[src/rtl/id_issue_scheduler_pkg.sv]
// Shared types for the ID-stage issue scheduler.
// Drain FSM states, scoreboard entry and source-match helper.
package id_issue_scheduler_pkg;

  localparam logic [4:0] REG_ZERO = 5'd0;

  typedef enum logic [1:0] {
    IDLE    = 2'd0,
    DRAIN   = 2'd1,
    SIGNAL  = 2'd2,
    RELEASE = 2'd3
  } state_e;

  typedef struct packed {
    logic       v;
    logic [4:0] rd;
    logic       ld;
  } sb_entry_t;

  function automatic logic src_match(
    input logic       uses,
    input logic [4:0] r,
    input sb_entry_t  e
  );
    return uses & (r != REG_ZERO) & e.v & (e.rd == r);
  endfunction

endpackage

[src/rtl/id_issue_scheduler_if.sv]
// ID-stage request bundle and scheduler decisions.
// master = decode side, slave = scheduler.
interface id_issue_scheduler_if;
  logic       ID_Valid;
  logic [4:0] ID_RegA;
  logic       ID_UsesA;
  logic [4:0] ID_RegB;
  logic       ID_UsesB;
  logic [4:0] ID_WriteReg;
  logic       ID_RegWrite;
  logic       ID_MemRead;
  logic       ID_Syscall;
  logic       ID_IsLLSC;
  logic       Issue;
  logic       Bubble;
  logic       WANT_FREEZE;
  logic       SYS;
  logic       Busy;

  modport master (
    output ID_Valid, ID_RegA, ID_UsesA, ID_RegB, ID_UsesB,
    output ID_WriteReg, ID_RegWrite, ID_MemRead,
    output ID_Syscall, ID_IsLLSC,
    input  Issue, Bubble, WANT_FREEZE, SYS, Busy
  );

  modport slave (
    input  ID_Valid, ID_RegA, ID_UsesA, ID_RegB, ID_UsesB,
    input  ID_WriteReg, ID_RegWrite, ID_MemRead,
    input  ID_Syscall, ID_IsLLSC,
    output Issue, Bubble, WANT_FREEZE, SYS, Busy
  );
endinterface

[src/rtl/id_issue_scheduler_scoreboard.sv]
// In-flight destination shift register (EXE, MEM, WB)
// with source comparators producing the ID hazard.
module id_issue_scheduler_scoreboard
  import id_issue_scheduler_pkg::*;
#(
  parameter bit HAS_FORWARDING = 1'b1,
  parameter int SB_DEPTH       = 3
) (
  input  logic       CLK,
  input  logic       RESET,
  input  logic       i_push,
  input  logic [4:0] i_wreg,
  input  logic       i_ld,
  input  logic [4:0] i_rega,
  input  logic       i_usesa,
  input  logic [4:0] i_regb,
  input  logic       i_usesb,
  output logic       o_hazard
);

  sb_entry_t r_slot [SB_DEPTH];
  logic      w_hazard;

  always_ff @(posedge CLK or negedge RESET) begin
    if (!RESET) begin
      for (int i = 0; i < SB_DEPTH; i++) r_slot[i] <= '0;
    end else begin
      r_slot[0] <= '{v: i_push, rd: i_wreg, ld: i_ld};
      for (int i = 1; i < SB_DEPTH; i++) r_slot[i] <= r_slot[i-1];
    end
  end

  // With bypassing only a load in EXE cannot be forwarded in time.
  always_comb begin
    w_hazard = 1'b0;
    if (HAS_FORWARDING) begin
      w_hazard = r_slot[0].ld &
                 (src_match(i_usesa, i_rega, r_slot[0]) |
                  src_match(i_usesb, i_regb, r_slot[0]));
    end else begin
      for (int i = 0; i < SB_DEPTH; i++) begin
        w_hazard = w_hazard |
                   src_match(i_usesa, i_rega, r_slot[i]) |
                   src_match(i_usesb, i_regb, r_slot[i]);
      end
    end
  end

  assign o_hazard = w_hazard;

endmodule

[src/rtl/id_issue_scheduler.sv]
// ID issue/stall controller: hazard stalls plus the
// syscall / LL-SC drain sequence toward fetch.
module id_issue_scheduler
  import id_issue_scheduler_pkg::*;
#(
  parameter bit HAS_FORWARDING = 1'b1,
  parameter int SB_DEPTH       = 3,
  parameter int DRAIN_CYCLES   = 3
) (
  input logic                 CLK,
  input logic                 RESET,
  id_issue_scheduler_if.slave s_id
);

  localparam logic [2:0] CNT_INIT = 3'(DRAIN_CYCLES - 1);

  state_e     r_state;
  state_e     w_next;
  logic [2:0] r_cnt;
  logic [2:0] w_cnt_nxt;
  logic       r_llsc;
  logic       r_sys;
  logic       r_busy;
  logic       w_hazard;
  logic       w_issue;
  logic       w_freeze;
  logic       w_push;

  assign w_push = w_issue & s_id.ID_RegWrite &
                  (s_id.ID_WriteReg != REG_ZERO);

  id_issue_scheduler_scoreboard #(
    .HAS_FORWARDING(HAS_FORWARDING),
    .SB_DEPTH      (SB_DEPTH)
  ) u_sb (
    .CLK     (CLK),
    .RESET   (RESET),
    .i_push  (w_push),
    .i_wreg  (s_id.ID_WriteReg),
    .i_ld    (s_id.ID_MemRead),
    .i_rega  (s_id.ID_RegA),
    .i_usesa (s_id.ID_UsesA),
    .i_regb  (s_id.ID_RegB),
    .i_usesb (s_id.ID_UsesB),
    .o_hazard(w_hazard)
  );

  // A hazard beats a syscall; the syscall retries once the stall clears.
  always_comb begin
    w_next    = r_state;
    w_cnt_nxt = r_cnt;
    w_issue   = 1'b0;
    w_freeze  = 1'b0;
    unique case (r_state)
      IDLE: begin
        w_issue  = s_id.ID_Valid & ~w_hazard;
        w_freeze = s_id.ID_Valid & w_hazard;
        if (w_issue && s_id.ID_Syscall) begin
          w_next    = DRAIN;
          w_cnt_nxt = CNT_INIT;
        end
      end
      DRAIN: begin
        w_freeze = 1'b1;
        if (r_cnt == 3'd0) w_next = SIGNAL;
        else w_cnt_nxt = r_cnt - 3'd1;
      end
      SIGNAL: begin
        w_freeze = 1'b1;
        w_next   = RELEASE;
      end
      RELEASE: begin
        w_next = IDLE;
      end
      default: begin
        w_next = IDLE;
      end
    endcase
  end

  always_ff @(posedge CLK or negedge RESET) begin
    if (!RESET) begin
      r_state <= IDLE;
      r_cnt   <= 3'd0;
      r_llsc  <= 1'b0;
      r_sys   <= 1'b0;
      r_busy  <= 1'b0;
    end else begin
      r_state <= w_next;
      r_cnt   <= w_cnt_nxt;
      if (r_state == IDLE && w_next == DRAIN)
        r_llsc <= s_id.ID_IsLLSC;
      r_sys  <= (r_state == SIGNAL) & ~r_llsc;
      r_busy <= (w_next != IDLE);
    end
  end

  assign s_id.Issue       = w_issue;
  assign s_id.Bubble      = ~w_issue;
  assign s_id.WANT_FREEZE = w_freeze;
  assign s_id.SYS         = r_sys;
  assign s_id.Busy        = r_busy;

endmodule

[src/flat_wrapper.sv]
// flat-port wrapper written by rule: the top's interface ports become plain ports
module id_issue_scheduler_flat import id_issue_scheduler_pkg::*;
#(
  parameter bit HAS_FORWARDING = 1'b1,
  parameter int SB_DEPTH       = 3,
  parameter int DRAIN_CYCLES   = 3
)
  (CLK, RESET, s_id_ID_Valid, s_id_ID_RegA, s_id_ID_UsesA, s_id_ID_RegB, s_id_ID_UsesB, s_id_ID_WriteReg, s_id_ID_RegWrite, s_id_ID_MemRead, s_id_ID_Syscall, s_id_ID_IsLLSC, s_id_Issue, s_id_Bubble, s_id_WANT_FREEZE, s_id_SYS, s_id_Busy);
  id_issue_scheduler_if s_id_i ();
  input logic CLK;
  input logic RESET;
  input wire logic [$bits(s_id_i.ID_Valid)-1:0] s_id_ID_Valid;
  input wire logic [$bits(s_id_i.ID_RegA)-1:0] s_id_ID_RegA;
  input wire logic [$bits(s_id_i.ID_UsesA)-1:0] s_id_ID_UsesA;
  input wire logic [$bits(s_id_i.ID_RegB)-1:0] s_id_ID_RegB;
  input wire logic [$bits(s_id_i.ID_UsesB)-1:0] s_id_ID_UsesB;
  input wire logic [$bits(s_id_i.ID_WriteReg)-1:0] s_id_ID_WriteReg;
  input wire logic [$bits(s_id_i.ID_RegWrite)-1:0] s_id_ID_RegWrite;
  input wire logic [$bits(s_id_i.ID_MemRead)-1:0] s_id_ID_MemRead;
  input wire logic [$bits(s_id_i.ID_Syscall)-1:0] s_id_ID_Syscall;
  input wire logic [$bits(s_id_i.ID_IsLLSC)-1:0] s_id_ID_IsLLSC;
  output wire logic [$bits(s_id_i.Issue)-1:0] s_id_Issue;
  output wire logic [$bits(s_id_i.Bubble)-1:0] s_id_Bubble;
  output wire logic [$bits(s_id_i.WANT_FREEZE)-1:0] s_id_WANT_FREEZE;
  output wire logic [$bits(s_id_i.SYS)-1:0] s_id_SYS;
  output wire logic [$bits(s_id_i.Busy)-1:0] s_id_Busy;
  assign s_id_i.ID_Valid = s_id_ID_Valid;
  assign s_id_i.ID_RegA = s_id_ID_RegA;
  assign s_id_i.ID_UsesA = s_id_ID_UsesA;
  assign s_id_i.ID_RegB = s_id_ID_RegB;
  assign s_id_i.ID_UsesB = s_id_ID_UsesB;
  assign s_id_i.ID_WriteReg = s_id_ID_WriteReg;
  assign s_id_i.ID_RegWrite = s_id_ID_RegWrite;
  assign s_id_i.ID_MemRead = s_id_ID_MemRead;
  assign s_id_i.ID_Syscall = s_id_ID_Syscall;
  assign s_id_i.ID_IsLLSC = s_id_ID_IsLLSC;
  assign s_id_Issue = s_id_i.Issue;
  assign s_id_Bubble = s_id_i.Bubble;
  assign s_id_WANT_FREEZE = s_id_i.WANT_FREEZE;
  assign s_id_SYS = s_id_i.SYS;
  assign s_id_Busy = s_id_i.Busy;
  id_issue_scheduler #(.HAS_FORWARDING(HAS_FORWARDING), .SB_DEPTH(SB_DEPTH), .DRAIN_CYCLES(DRAIN_CYCLES)) u_core (.CLK(CLK), .RESET(RESET), .s_id(s_id_i));
endmodule
[config.mk]
export PLATFORM = ihp-sg13g2
export DESIGN_NAME = id_issue_scheduler_flat
export DESIGN_NICKNAME = d
export VERILOG_FILES = /design/src/rtl/id_issue_scheduler_pkg.sv /design/src/rtl/id_issue_scheduler_if.sv /design/src/rtl/id_issue_scheduler_scoreboard.sv /design/src/rtl/id_issue_scheduler.sv /design/src/flat_wrapper.sv
export SDC_FILE = /design/constraint.sdc
export NUM_CORES = 1
export LEC_CHECK = 0
export BUFFER_PORTS_ARGS = -buffer_cell sg13g2_buf_4
export CAP_MARGIN = 40
export CORE_AREA = 24 24 87 90
export DETAILED_ROUTE_END_ITERATION = 10
export DIE_AREA = 0 0 111 114
export GPL_ROUTABILITY_DRIVEN = 0
export GPL_TIMING_DRIVEN = 0
export PLACE_DENSITY_LB_ADDON = 0.3
export SETUP_SLACK_MARGIN = 0.05
export SKIP_CTS_REPAIR_TIMING = 1
export SLEW_MARGIN = 25
export SYNTH_ARGS = -nofsm -noshare
export SYNTH_HDL_FRONTEND = slang
export SYNTH_SLANG_ARGS = --single-unit
[constraint.sdc]
create_clock -name CLK -period 1.15 [get_ports CLK]
set_input_delay 0.115 -clock CLK [delete_from_list [all_inputs] [get_ports CLK]]
set_output_delay 0.115 -clock CLK [all_outputs]
set_load 0.03 [all_outputs]
After elaboration in Yosys (flattened, before gate mapping). Index checks and enable logic that the tools add are counted.

Bits in registers: 15. Input bits: 24. Output and inout port bits: 5. Logic and storage cells: 52.

Add/subtract/negate cells: 1. Equality and inequality tests: 8. Multiplexer cells: 8. Bitwise logic cells: 16. Reduce and logical (&&, ||, !) cells: 11.

Operators with widths (count): 5-bit nonzero test (3); 1-bit AND (12); 5-bit equality test (2); 2-bit case mux with 4 select lines (1); 3-bit 2-to-1 mux (2); 3-bit case mux with 2 select lines (1); 2-bit by 1-bit equality test with 1-bit output, second input constant (2); 2-bit equality test, second input constant (2); 2-bit 2-to-1 mux (2); 2-bit nonzero test (2); 3-bit zero test (1); 1-bit inverter (3); 3-bit AND reduction (1); 3-bit by 1-bit subtractor with 3-bit output, second input constant (1); 1-bit logical AND (2); 2-bit zero test (1); 2-bit by 1-bit inequality test with 1-bit output, second input constant (1); 2-bit inequality test, second input constant (1); 1-bit case mux with 2 select lines (1); 2-bit OR reduction (1); 1-bit 2-to-1 mux (1); 1-bit OR (1).

Logic depth before layout (Yosys ltp). Gate-level depths: netlist (run 1).

Word-level depth: 13. Gate-level depth with buffers: 5. Mapped depth without buffers: 5.

Cells and area by module. A second synthesis (run 1) with hierarchy kept.

Cell total of the unflattened synthesis: 69. Area, all modules: 1302.7 sq um.

By module, submodules not included: id_issue_scheduler (instances 1, cells each 40, area each 696.7 sq um, seq. area each 391.9 sq um); id_issue_scheduler_scoreboard (instances 1, cells each 29, area each 606.0 sq um, seq. area each 342.9 sq um).

Least setup slack after synthesis (run 1). No wires, ideal clock.

Kind: register to output. From: register u_core.u_sb.r_slot[17] (netlist name). To: output port s_id_Issue. Arrival time: 1.230 ns. Data required time: 1.035 ns. Slack: -0.195 ns. Stages on the path, launching flop included: 6. Path buffers: 0. Cells stage by stage: dfrbpq_1 or4_1 a21oi_2 or4_2 nand4_1 inv_1.

Longest elaborated chain between the ends: 7. Elaborated cells on any way between the ends: 9. Those cells by class: 2 x eq/ne; 1 x mux; 6 x bitwise.

RTL lines: start: declaration (line id_issue_scheduler_scoreboard.sv:21) `sb_entry_t r_slot [SB_DEPTH];`; 5-bit equality test (line id_issue_scheduler_pkg.sv:25) `return uses & (r != REG_ZERO) & e.v & (e.rd == r);`; 1-bit AND (line id_issue_scheduler_pkg.sv:25); 1-bit OR * (line id_issue_scheduler_scoreboard.sv:38) `(src_match(i_usesa, i_rega, r_slot[0]) |`; 1-bit AND * (line id_issue_scheduler_scoreboard.sv:37) `w_hazard = r_slot[0].ld &`; 1-bit inverter * (line id_issue_scheduler.sv:56) `w_issue = s_id.ID_Valid & ~w_hazard;`; 1-bit AND * (line id_issue_scheduler.sv:56); 1-bit 2-to-1 mux * (line id_issue_scheduler.sv:54) `unique case (r_state)`; end: declaration (line flat_wrapper.sv:22) `output wire logic [$bits(s_id_i.Issue)-1:0] s_id_Issue;`.

Mark *: on every way between the ends. The rest lies on a longest branch, timed or not.

Worst setup path after layout (run 1). Ends and elaborated chain as after synthesis.

==> key figures, run 1 <==
Clocking
  – H-tree levels: 2
  – CTS clk-pin slew, worst paths: 0.05 ns
  – Worst-case clock buffer depth: 2
  – Worst-skew pair later-pin latency: between 0.15 and 0.2 ns
  – Clock sinks: 15
  – CTS tree: done
  – CTS Buf Count: 5
  – Clock root buffer: buf_2

Power and ir drop
  – Power Dens Cells: about 820 nW/um^2
  – Combinational Power Share: 0.291
  – Sequential share of power: 0.566
  – Net switching power: 0.409 mW
  – Net Sw Frac: 0.252
  – Peak VDD IR: 0.00909 V
  – P_int: 1.22 mW
  – Clock network fraction of design power: 0.143
  – Leak: 128 nW

Synthesis
  – Post-synthesis simple-gate area fraction: 0.237
  – Syn_area_per_cell: approximately 19 um^2
  – Post-Synthesis Cells: 71
  – Distinct cell type count after synthesis: 23
  – Sequential area share after synthesis: 0.556
  – XOR/XNOR share of the synthesized area: 0.0878
  – Post-synth top cells: dfrbpq_1 (15), xnor2_1 (7), nor2_1 (6), o21ai_1 (6), nand3_1 (5)
  – Ys Warns: 1
  – Syn_nets: 95
  – Compound-Gate Fraction of Synth Area: 0.0932
  – Most common cell in the netlist: dfrbpq_1
  – Synth Flop Type: dfrbpq_1
  – Syn Std Cell Area: roughly 1300 um^2
  – Top cells by area, synth: dfrbpq_1 (56%), xnor2_1 (7.7%), o21ai_1 (4.1%)
  – Synth Register Bits: 15
  – Yosys top cell area share: 0.556
  – Largest area contributor in the netlist: dfrbpq_1
  – Post-synthesis mux area share: 0.0137
  – Largest family of logic cells by synthesized area: simple AND/OR/NAND/NOR gates

Global route
  – Largest net degree at the start of global routing: 9
  – Initial antenna violation count: 0
  – GRT Total Usage: 0.0330
  – Vias in the first global route: between 600 and 700
  – GRT overflow: 0
  – First-pass GRT wire length: 4270 um

Timing
  – Tcrit/Tclk final: 1.11
  – Skew final: 0.00850 ns
  – Hold_ws: 0.0884 ns
  – Final hold vios: 0
  – Highest Clock Rate: around 780 MHz
  – Max-fanout violation count: 0
  – Final setup fails: 4
  – Final Worst Setup Slack: -0.132 ns
  – RSZ-0062 raised after global routing: yes
  – Slew @ Worst Pin: ~0.23 ns
  – Final min period: ~1.3 ns
  – Count of pins over their slew limit: 0
  – Slew HR: 0.909

Place
  – Dpl cells: 101
  – Post-Place Worst Slack: -0.000969 ns
  – Final HPWL DP: 2310 um
  – Buffers on Ports: 28
  – Placement Cell Area: 1750 um^2

Floorplan
  – Std cell rows: 16
  – Die area: 12700 um^2
  – Die X: 111 um
  – Core Region: ~3800 um^2
  – Tapcells: 0
  – Die height: 114 um
  – Ports: 29
  – Initial Util: 0.348

Setup path
  – Type of the worst setup path: reg2out
  – R2R setup slack: -0.05 ns
  – CP max FO: 3
  – CP endpoint kind: primary output
  – FF-to-FF path depth: 7
  – Reg-to-Reg End: u_core.r_llsc
  – CP required: 1.03 ns
  – WP data arrival: roughly 1.2 ns
  – Startpoint Class: flop
  – R2r startpoint: u_core.u_sb.r_slot[16]

Routing
  – Vias: around 660
  – Detailed Route Iter0 Violations: 45
  – Metal4 wire len: 37 um
  – Post-route ant nets: 0
  – WL final: about 2900 um
  – DRC viols: 0
  – Pre-antenna DRT Iters: 4
  – Routed WL per cell: about 24 um
  – WL Metal3: 1270 um
  – Metal2 wire length: ~1600 um
  – Avg Vias per Cell: 5.51

Final layout
  – # diodes: 0
  – Cell area after layout: between 1500 and 2000 um^2
  – Number of nets in the layout: 143
  – Fin cells: 120
  – Filler cell count: ~210
  – Area growth, synth to finish: 50.5%
  – End-of-flow core utilization: 0.523
  – Share of cells above drive strength 1: 0.375

Min path
  – Hold Crit Class: in2reg
  – Hold endpoint: u_core.u_sb.r_slot[20]
  – HP Start: s_id_ID_RegWrite
  – Hold Path Depth: 3

Status
  – Status: finished, violations left
  – Violated checks: negative setup slack

Job
  – Max Cap Viol: 0
[worst max-delay path: stages (launching register included)]
cell and delay [ns]:
dfrbpq_2 0.21, or4_1 0.24, a21oi_2 0.09, or4_2 0.11, nand4_1 0.11, buf_4 0.12
inv_2 0.04, buf_8 0.07
[metal layers]
metal / vias to the layer above / GRT usage / part of all wire
Metal1: 361 / - / -
Metal2: 292 / 0.0837 / 0.55
Metal3: 8 / 0.0526 / 0.44
Metal4: 0 / 0 / 0.013
Metal5: - / 0 / 0
[layout by cell type, fill, tap and decap left out]
| cell type | netlist | final |
|---|---|---|
| a21oi_2 | 2 | 2 |
| mux2_1 | 1 | 1 |
| xor2_1 | 1 | 1 |
| a22oi_1 | 2 | 2 |
| dfrbpq_2 | 0 | 4 |
| a21oi_1 | 2 | 2 |
| nand4_1 | 3 | 3 |
| or2_1 | 1 | 1 |
| buf_8 | 0 | 2 |
| nor3_1 | 2 | 2 |
| buf_2 | 0 | 6 |
| nand3b_1 | 2 | 2 |
| buf_1 | 0 | 6 |
| nand2_1 | 3 | 3 |
| inv_2 | 0 | 1 |
| or4_1 | 2 | 2 |
| nand3_1 | 5 | 5 |
| nor2b_2 | 0 | 1 |
| dlygate4sd3_1 | 0 | 6 |
| and2_1 | 3 | 3 |
| or3_1 | 1 | 1 |
| xnor2_1 | 7 | 7 |
| buf_4 | 0 | 28 |
| o21ai_1 | 6 | 6 |
| nor4_1 | 1 | 1 |
| nor2_1 | 6 | 6 |
| dfrbpq_1 | 15 | 11 |
| or4_2 | 1 | 1 |
| inv_1 | 3 | 3 |
| and3_1 | 1 | 1 |
[logic make-up after synthesis]
logic type | after synthesis
AND/OR/NAND/NOR | 32
AO/OA/AOI/OAI | 12
flip-flops | 15
XOR/XNOR | 8
buffers and inverters | 3
multiplexers | 1
[through the flow]
| step | TNS, ns | power (mW) |
|---|---|---|
| floorplan | -0.159 | 1.16 |
| global placement | -0.0134 | 1.33 |
| detailed placement | -0.000969 | 1.34 |
| CTS | -0.525 | 1.57 |
| global route | -0.927 | 1.71 |
| finish | -0.357 | 1.62 |
[state kept, by name, indices dropped and copies added (netlist names)]
| signal | count |
|---|---|
| u_core.r_cnt | 3 |
| u_core.r_llsc | 1 |
| u_core.r_state | 2 |
| u_core.s_id.Busy | 1 |
| u_core.s_id.SYS | 1 |
| u_core.u_sb.r_slot | 7 |
[area by class of cell]
type / instances / area [um^2] / area share
Clock buffer: 7 / 59.9 / 0.0301
Clock inverter: 1 / 5.44 / 0.00273
Inverter: 3 / 18.1 / 0.00912
Multi-Input combinational cell: 53 / 575 / 0.289
Sequential cell: 15 / 742 / 0.373
Timing Repair Buffer: 41 / 590 / 0.296
[power groups by stage]
stage / Sequential [mW] / Combinational (mW) / Clock, mW
after detailed placement: 0.927 / 0.418 / 0
after global routing: 0.932 / 0.517 / 0.266
after global placement: 0.923 / 0.411 / 0
after floorplan: 0.938 / 0.218 / 0
after CTS: 0.918 / 0.422 / 0.235
final: 0.919 / 0.473 / 0.232
[how the worst max path moves through the flow]
| stage | start | end | slack [ns] | cells after the start |
|---|---|---|---|---|
| after global placement | u_core.u_sb.r_slot[15] | u_core.r_llsc | -0.008 | 5 |
| after CTS | u_core.u_sb.r_slot[15] | s_id_Issue | -0.22 | 6 |
| after global routing | u_core.u_sb.r_slot[17] | s_id_WANT_FREEZE | -0.23 | 6 |
| after detailed placement | u_core.u_sb.r_slot[16] | s_id_Issue | -0.001 | 6 |
| after floorplan | u_core.u_sb.r_slot[16] | s_id_Issue | -0.10 | 5 |
| final | u_core.u_sb.r_slot[17] | s_id_Issue | -0.13 | 7 |
Note: power is estimated with default switching activity, not from simulation.
==> inputs of run 2 (changes only) <==
--- a/config.mk
+++ b/config.mk
@@ -14,7 +14,7 @@
 export GPL_TIMING_DRIVEN = 0
 export PLACE_DENSITY_LB_ADDON = 0.3
 export SETUP_SLACK_MARGIN = 0.05
-export SKIP_CTS_REPAIR_TIMING = 1
+export SKIP_LAST_GASP = 1
 export SLEW_MARGIN = 25
 export SYNTH_ARGS = -nofsm -noshare
 export SYNTH_HDL_FRONTEND = slang
==> key figures, run 2 (synthesized netlist as in run 1, its figures left out) <==
Floorplan
  – Initial Util: 0.348 (unchanged)
  – Std cell rows: 16 (unchanged)
  – Ports: 29 (unchanged)
  – Die X: 111 um (unchanged)
  – Tapcells: 0 (unchanged)
  – Die area: 12700 um^2 (unchanged)
  – Core Region: 3800 um^2 (unchanged)
  – Die height: 114 um (unchanged)

Setup path
  – Crit-path leading delay family: simple AND/OR/NAND/NOR gates (unchanged)
  – Worst path bufs/invs: 3 (unchanged)
  – Startpoint Class: flop (unchanged)
  – CP endpoint kind: primary output (unchanged)
  – R2r startpoint: u_core.u_sb.r_slot[17] (was u_core.u_sb.r_slot[16])
  – CP max FO: 3 (unchanged)
  – CP required: 1.03 ns (about the same)
  – Type of the worst setup path: reg2out (unchanged)
  – Critical path's slowest cell: or4_1 (unchanged)
  – Reg-to-Reg End: u_core.r_llsc (unchanged)
  – WP data arrival: 1.17 ns (about the same)
  – FF-to-FF path depth: 7 (unchanged)
  – Crit path cell chain: or4_1, a21oi_2, or3_1, nand4_1, buf_4, inv_4, buf_8 (was or4_1, a21oi_2, or4_2, nand4_1, buf_4, inv_2, buf_8)
  – R2R setup slack: -0.10 ns (was -0.05 ns)
  – Worst path max stage delay: 0.25 ns (was 0.24 ns)

Routing
  – WL final: 3020 um (was 2900 um)
  – Pre-antenna DRT Iters: 4 (unchanged)
  – Detailed Route Iter0 Violations: 52 (was 45)
  – Vias: 669 (was 661)
  – Routed WL per cell: 24.8 um (was 24.2 um)
  – DRC viols: 0 (unchanged)
  – Post-route ant nets: 0 (unchanged)
  – Avg Vias per Cell: 5.48 (was 5.51)

Clocking
  – CTS clk-pin slew, worst paths: 0.05 ns (about the same)
  – Worst-skew pair later-pin latency: 0.18 ns (about the same)
  – CTS tree: done (unchanged)
  – Worst-case clock buffer depth: 2 (unchanged)
  – H-tree levels: 2 (unchanged)
  – Clock sinks: 15 (unchanged)
  – CTS Buf Count: 5 (unchanged)
  – Clock root buffer: buf_2 (unchanged)

Min path
  – Hold Crit Class: in2reg (unchanged)
  – HP Start: s_id_ID_RegWrite (unchanged)
  – Hold Path Depth: 3 (unchanged)
  – Hold endpoint: u_core.u_sb.r_slot[20] (unchanged)

Final layout
  – Leading cell types in the layout, fill and taps excluded: buf_4 (28), dfrbpq_1 (12), buf_2 (8), xnor2_1 (7), buf_1 (7) (was buf_4 (28), dfrbpq_1 (11), xnor2_1 (7))
  – Commonest non-fill, non-tap cell in the layout: buf_4 (unchanged)
  – Sequential Area: 740 um^2 (was 742 um^2)
  – Area growth, synth to finish: 52.5% (was 50.5%)
  – Filler cell count: 209 (was 213)
  – # diodes: 0 (unchanged)
  – Multi-input gate area: 599 um^2 (was 575 um^2)
  – Share of cells above drive strength 1: 0.393 (was 0.375)
  – Number of nets in the layout: 145 (was 143)
  – Top flop regs: u_core.u_sb.r_slot: 7 flops, u_core.r_cnt: 3 flops, u_core.r_state: 2 flops (unchanged)
  – Reg with most FFs: u_core.u_sb.r_slot (unchanged)
  – Fin cells: 122 (was 120)
  – Max FFs per register: 7 (unchanged)

Status
  – Violated checks: negative setup slack (unchanged)
  – Status: finished, violations left (unchanged)

Timing
  – Final min period: 1.29 ns (was 1.28 ns)
  – Count of pins over their slew limit: 0 (unchanged)
  – Highest Clock Rate: 775 MHz (was 780 MHz)
  – Final Worst Setup Slack: -0.140 ns (was -0.132 ns)
  – Slew @ Worst Pin: 0.231 ns (was 0.227 ns)
  – Final hold vios: 0 (unchanged)
  – Max-fanout violation count: 0 (unchanged)
  – Final setup fails: 6 (was 4)
  – Slew HR: 0.908 (was 0.909)
  – Tcrit/Tclk final: 1.12 (was 1.11)
  – Final setup TNS: -0.570 ns (was -0.357 ns)
  – RSZ-0062 raised after global routing: yes (unchanged)
  – Skew final: 0.00754 ns (was 0.00850 ns)

Global route
  – First-pass GRT wire length: 4490 um (was 4270 um)
  – Largest net degree at the start of global routing: 9 (unchanged)
  – GRT Total Usage: 0.0348 (was 0.0330)
  – Vias in the first global route: 668 (was 645)
  – Initial antenna violation count: 0 (unchanged)
  – GRT overflow: 0 (unchanged)

Power and ir drop
  – Leak: 127 nW (was 128 nW)
  – Power Total: 1.63 mW (was 1.62 mW)
  – Peak VDD IR: 0.00747 V (was 0.00909 V)
  – Power Dens Cells: 806 nW/um^2 (was 816 nW/um^2)

Place
  – Dpl cells: 101 (unchanged)
  – Buffers on Ports: 28 (unchanged)
  – Final HPWL DP: 2310 um (unchanged)

Job
  – Max Cap Viol: 0 (unchanged)
==> run 2: cell count changes in the layout (fill, tap and decap cells not counted), sizes merged <==
| cell | change |
|---|---|
| buf | +2 |
==> run 2: what timing repair did <==
action | in CTS | in global routing
gates resized for setup | 4 | 6
pin swaps | 7 | 7
endpoints found under the setup margin | 6 | 10
hold buffers | 0 | 6
setup buffers | 6 | 1
endpoints found under the hold margin | 0 | 6
==> run 2: per-stage QoR <==
| stage | hold WS (ns) | worst slack (ns) | instance area, um^2 | util |
|---|---|---|---|---|
| after floorplan | 0.147 | -0.103 | 1330 | - |
| after global placement | 0.208 | -0.00797 | 1730 | 0.456 |
| after detailed placement | 0.208 | -0.000969 | 1750 | 0.459 |
| after CTS | 0.0104 | -0.112 | 1880 | 0.495 |
| after global routing | 0.0926 | -0.216 | 2020 | 0.531 |
| final | 0.0905 | -0.140 | 2020 | 0.531 |
==> run 2: power breakdown <==
group,internal [mW],switching (mW)
sequential,0.863,0.0533
clock,0.108,0.122
combinational,0.239,0.241
total,1.21,0.416
==> run 2: cell type report <==
cell class,count,area share
multi-input combinational,53,0.297
inverter,3,0.0108
clock buffer,7,0.0297
timing repair buffer,43,0.293
sequential,15,0.367
clock inverter,1,0.00270
==> run 2: worst max-delay path by stage <==
stage                                start            end  slack, ns  cells past startpoint
finish              u_core.u_sb.r_slot[17]     s_id_Issue      -0.14                      7
detailed placement  u_core.u_sb.r_slot[16]     s_id_Issue     -0.001                      6
global route        u_core.u_sb.r_slot[17]     s_id_Issue      -0.22                      7
CTS                 u_core.u_sb.r_slot[16]     s_id_Issue      -0.11                      7
global placement    u_core.u_sb.r_slot[15]  u_core.r_llsc     -0.008                      5
floorplan           u_core.u_sb.r_slot[16]     s_id_Issue      -0.10                      5
==> run 2: routing by layer <==
metal   global-route usage  routed length (um)
Metal5                   0                   0
Metal4                   0                  22
Metal2              0.0895                1710
Metal3              0.0543                1290
==> run 2: worst min-delay path: stages <==
cell and delay, ns:
buf_4 0.06, o21ai_1 0.04, nor2_1 0.03
==> inputs of run 3 (changes only) <==
--- a/config.mk
+++ b/config.mk
@@ -12,7 +12,7 @@
 export DIE_AREA = 0 0 111 114
 export GPL_ROUTABILITY_DRIVEN = 0
 export GPL_TIMING_DRIVEN = 0
-export PLACE_DENSITY_LB_ADDON = 0.3
+export PLACE_DENSITY = 0.58
 export SETUP_SLACK_MARGIN = 0.05
 export SKIP_LAST_GASP = 1
 export SLEW_MARGIN = 25
==> key figures, run 3 (synthesized netlist as in run 1, its figures left out) <==
Floorplan
  – Ports: 29 (unchanged)
  – Tapcells: 0 (unchanged)
  – Core Region: 3800 um^2 (unchanged)
  – Die height: 114 um (unchanged)
  – Die X: 111 um (unchanged)
  – Initial Util: 0.348 (unchanged)
  – Std cell rows: 16 (unchanged)
  – Die area: 12700 um^2 (unchanged)

Setup path
  – Critical path's slowest cell: or4_1 (unchanged)
  – Crit-path leading delay family: simple AND/OR/NAND/NOR gates (unchanged)
  – CP endpoint kind: primary output (unchanged)
  – Crit path cell chain: or4_1, a21oi_2, or3_1, nand4_1, buf_4, inv_4, buf_8 (unchanged)
  – CP max FO: 3 (unchanged)
  – WP data arrival: 1.16 ns (was 1.17 ns)
  – Worst path max stage delay: 0.24 ns (was 0.25 ns)
  – Worst path bufs/invs: 3 (unchanged)
  – Startpoint Class: flop (unchanged)
  – CP required: 1.03 ns (about the same)
  – Type of the worst setup path: reg2out (unchanged)

Routing
  – Routed WL per cell: 24.6 um (was 24.8 um)
  – WL Metal3: 1260 um (was 1290 um)
  – Pre-antenna DRT Iters: 4 (unchanged)
  – DRC viols: 0 (unchanged)
  – Detailed Route Iter0 Violations: 51 (was 52)
  – Post-route ant nets: 0 (unchanged)
  – Metal2 wire length: 1730 um (was 1710 um)
  – Avg Vias per Cell: 5.44 (was 5.48)
  – Metal4 wire len: 4 um (was 22 um)
  – WL final: 3000 um (was 3020 um)
  – Vias: 664 (was 669)

Status
  – Violated checks: negative setup slack (unchanged)
  – Status: finished, violations left (unchanged)

Timing
  – Final min period: 1.28 ns (was 1.29 ns)
  – RSZ-0062 raised after global routing: yes (unchanged)
  – Final hold vios: 0 (unchanged)
  – Count of pins over their slew limit: 0 (unchanged)
  – Slew HR: 0.909 (was 0.908)
  – Final Worst Setup Slack: -0.126 ns (was -0.140 ns)
  – Skew final: 0.0126 ns (was 0.00754 ns)
  – Final setup fails: 4 (was 6)
  – Highest Clock Rate: 784 MHz (was 775 MHz)
  – Tcrit/Tclk final: 1.11 (was 1.12)
  – Max-fanout violation count: 0 (unchanged)
  – Slew @ Worst Pin: 0.228 ns (was 0.231 ns)

Global route
  – GRT Total Usage: 0.0376 (was 0.0348)
  – Metal2 Use GR: 0.0987 (was 0.0895)
  – Vias in the first global route: 741 (was 668)
  – GRT overflow: 0 (unchanged)
  – First-pass GRT wire length: 4790 um (was 4490 um)
  – Largest net degree at the start of global routing: 9 (unchanged)
  – Initial antenna violation count: 0 (unchanged)
  – Metal3 usage: 0.0571 (was 0.0543)
  – GRT Metal4 Usage: 0 (unchanged)
  – Most Crowded Layer GR: Metal2 (unchanged)

Final layout
  – Leading cell types in the layout, fill and taps excluded: buf_4 (27), dfrbpq_1 (11), buf_2 (8), xnor2_1 (7), buf_1 (7) (was buf_4 (28), dfrbpq_1 (12), buf_2 (8), xnor2_1 (7), buf_1 (7))
  – Reg with most FFs: u_core.u_sb.r_slot (unchanged)
  – Max FFs per register: 7 (unchanged)
  – Number of nets in the layout: 145 (unchanged)
  – # diodes: 0 (unchanged)
  – Commonest non-fill, non-tap cell in the layout: buf_4 (unchanged)
  – Area growth, synth to finish: 52.4% (was 52.5%)
  – Cell area after layout: 2020 um^2 (about the same)
  – Top flop regs: u_core.u_sb.r_slot: 7 flops, u_core.r_cnt: 3 flops, u_core.r_state: 2 flops (unchanged)
  – Share of cells above drive strength 1: 0.385 (was 0.393)
  – End-of-flow core utilization: 0.530 (was 0.531)

Clocking
  – CTS clk-pin slew, worst paths: 0.06 ns (was 0.05 ns)
  – Clock sinks: 15 (unchanged)
  – Clock root buffer: buf_2 (unchanged)
  – Worst-skew pair later-pin latency: 0.19 ns (was 0.18 ns)
  – Worst-case clock buffer depth: 2 (unchanged)
  – H-tree levels: 2 (unchanged)
  – CTS tree: done (unchanged)
  – CTS Buf Count: 5 (unchanged)

Place
  – Buffers on Ports: 28 (unchanged)
  – Placement Cell Area: 1750 um^2 (unchanged)
  – Final HPWL DP: 2330 um (was 2310 um)

Power and ir drop
  – Peak VDD IR: 0.00456 V (was 0.00747 V)
  – Power Dens Cells: 810 nW/um^2 (was 806 nW/um^2)
  – Leak: 127 nW (about the same)

Min path
  – Hold Crit Class: in2reg (unchanged)

Job
  – Max Cap Viol: 0 (unchanged)
## run 3: cell count changes in the layout (fill, tap and decap cells not counted)
| cell | previous run | this run |
|---|---|---|
| dfrbpq_1 | 12 | 11 |
| buf_4 | 28 | 27 |
| buf_8 | 1 | 2 |
| nor2_2 | 0 | 1 |
| nor2_1 | 6 | 5 |
| nor2b_1 | 0 | 1 |
| nor3_1 | 1 | 2 |
| dfrbpq_2 | 3 | 4 |
| nor3_2 | 1 | 0 |
| nor2b_2 | 1 | 0 |
| a21oi_1 | 1 | 2 |
| a21oi_2 | 3 | 2 |
## run 3: final timing paths
kind,from,to,slack [ns],cells after the start
worst max register to register,u_core.u_sb.r_slot[16],u_core.r_llsc,-0.04,7
min in group asynchronous,RESET,u_core.r_cnt[2],0.32,2
worst min register to register,u_core.r_llsc,u_core.s_id.SYS,0.27,1
max in group asynchronous,RESET,u_core.r_cnt[0],0.76,2
worst min-delay path,s_id_ID_RegWrite,u_core.u_sb.r_slot[20],0.1,3
worst max-delay path,u_core.u_sb.r_slot[17],s_id_Issue,-0.13,7
## run 3: final cells by class
type                    count  area (um^2)
clock inverters             1         5.44
inverters                   3         21.8
clock buffers               7         59.9
flip-flops and latches     15          742
repair buffers             43          601
fillers                   213         1790
multi-input cells          53          586
## run 3: through the flow
stage / power (mW) / cells / TNS (ns) / setup slack (ns) / hold slack (ns)
after floorplan: 1.16 / 71 / -0.159 / -0.103 / 0.147
after global placement: 1.34 / 99 / -0.0564 / -0.0200 / 0.208
after detailed placement: 1.34 / 101 / -0.0283 / -0.0191 / 0.208
after CTS: 1.63 / 118 / -0.389 / -0.131 / 0.000831
after global routing: 1.73 / 122 / -1.12 / -0.277 / 0.0777
final: 1.63 / 122 / -0.381 / -0.126 / 0.0989
## run 3: per-layer routing
metal	vias to the layer above	share of wire
Metal4	0	0.0013
Metal2	297	0.58
Metal3	2	0.42
Metal1	365	-
Metal5	-	0
## run 3: where the power goes
group	total [mW]	switching (mW)	internal [mW]
combinational	0.482	0.237	0.246
sequential	0.919	0.0548	0.864
clock	0.230	0.122	0.108
total	1.63	0.414	1.22
## run 3: timing repair
action	in CTS	in global routing
hold buffers	2	4
setup buffers	7	2
gates resized for setup	5	5
pin swaps	12	9
setup endpoints to repair	7	10
hold endpoints to repair	2	4
cloned	0	0
## run 3: worst min-delay path: cells and delay by family
kind,cells,cell delay (ns)
buffers and inverters,1,0.06
AOI/OAI and AO/OA,1,0.05
and+or+nand+nor,1,0.03
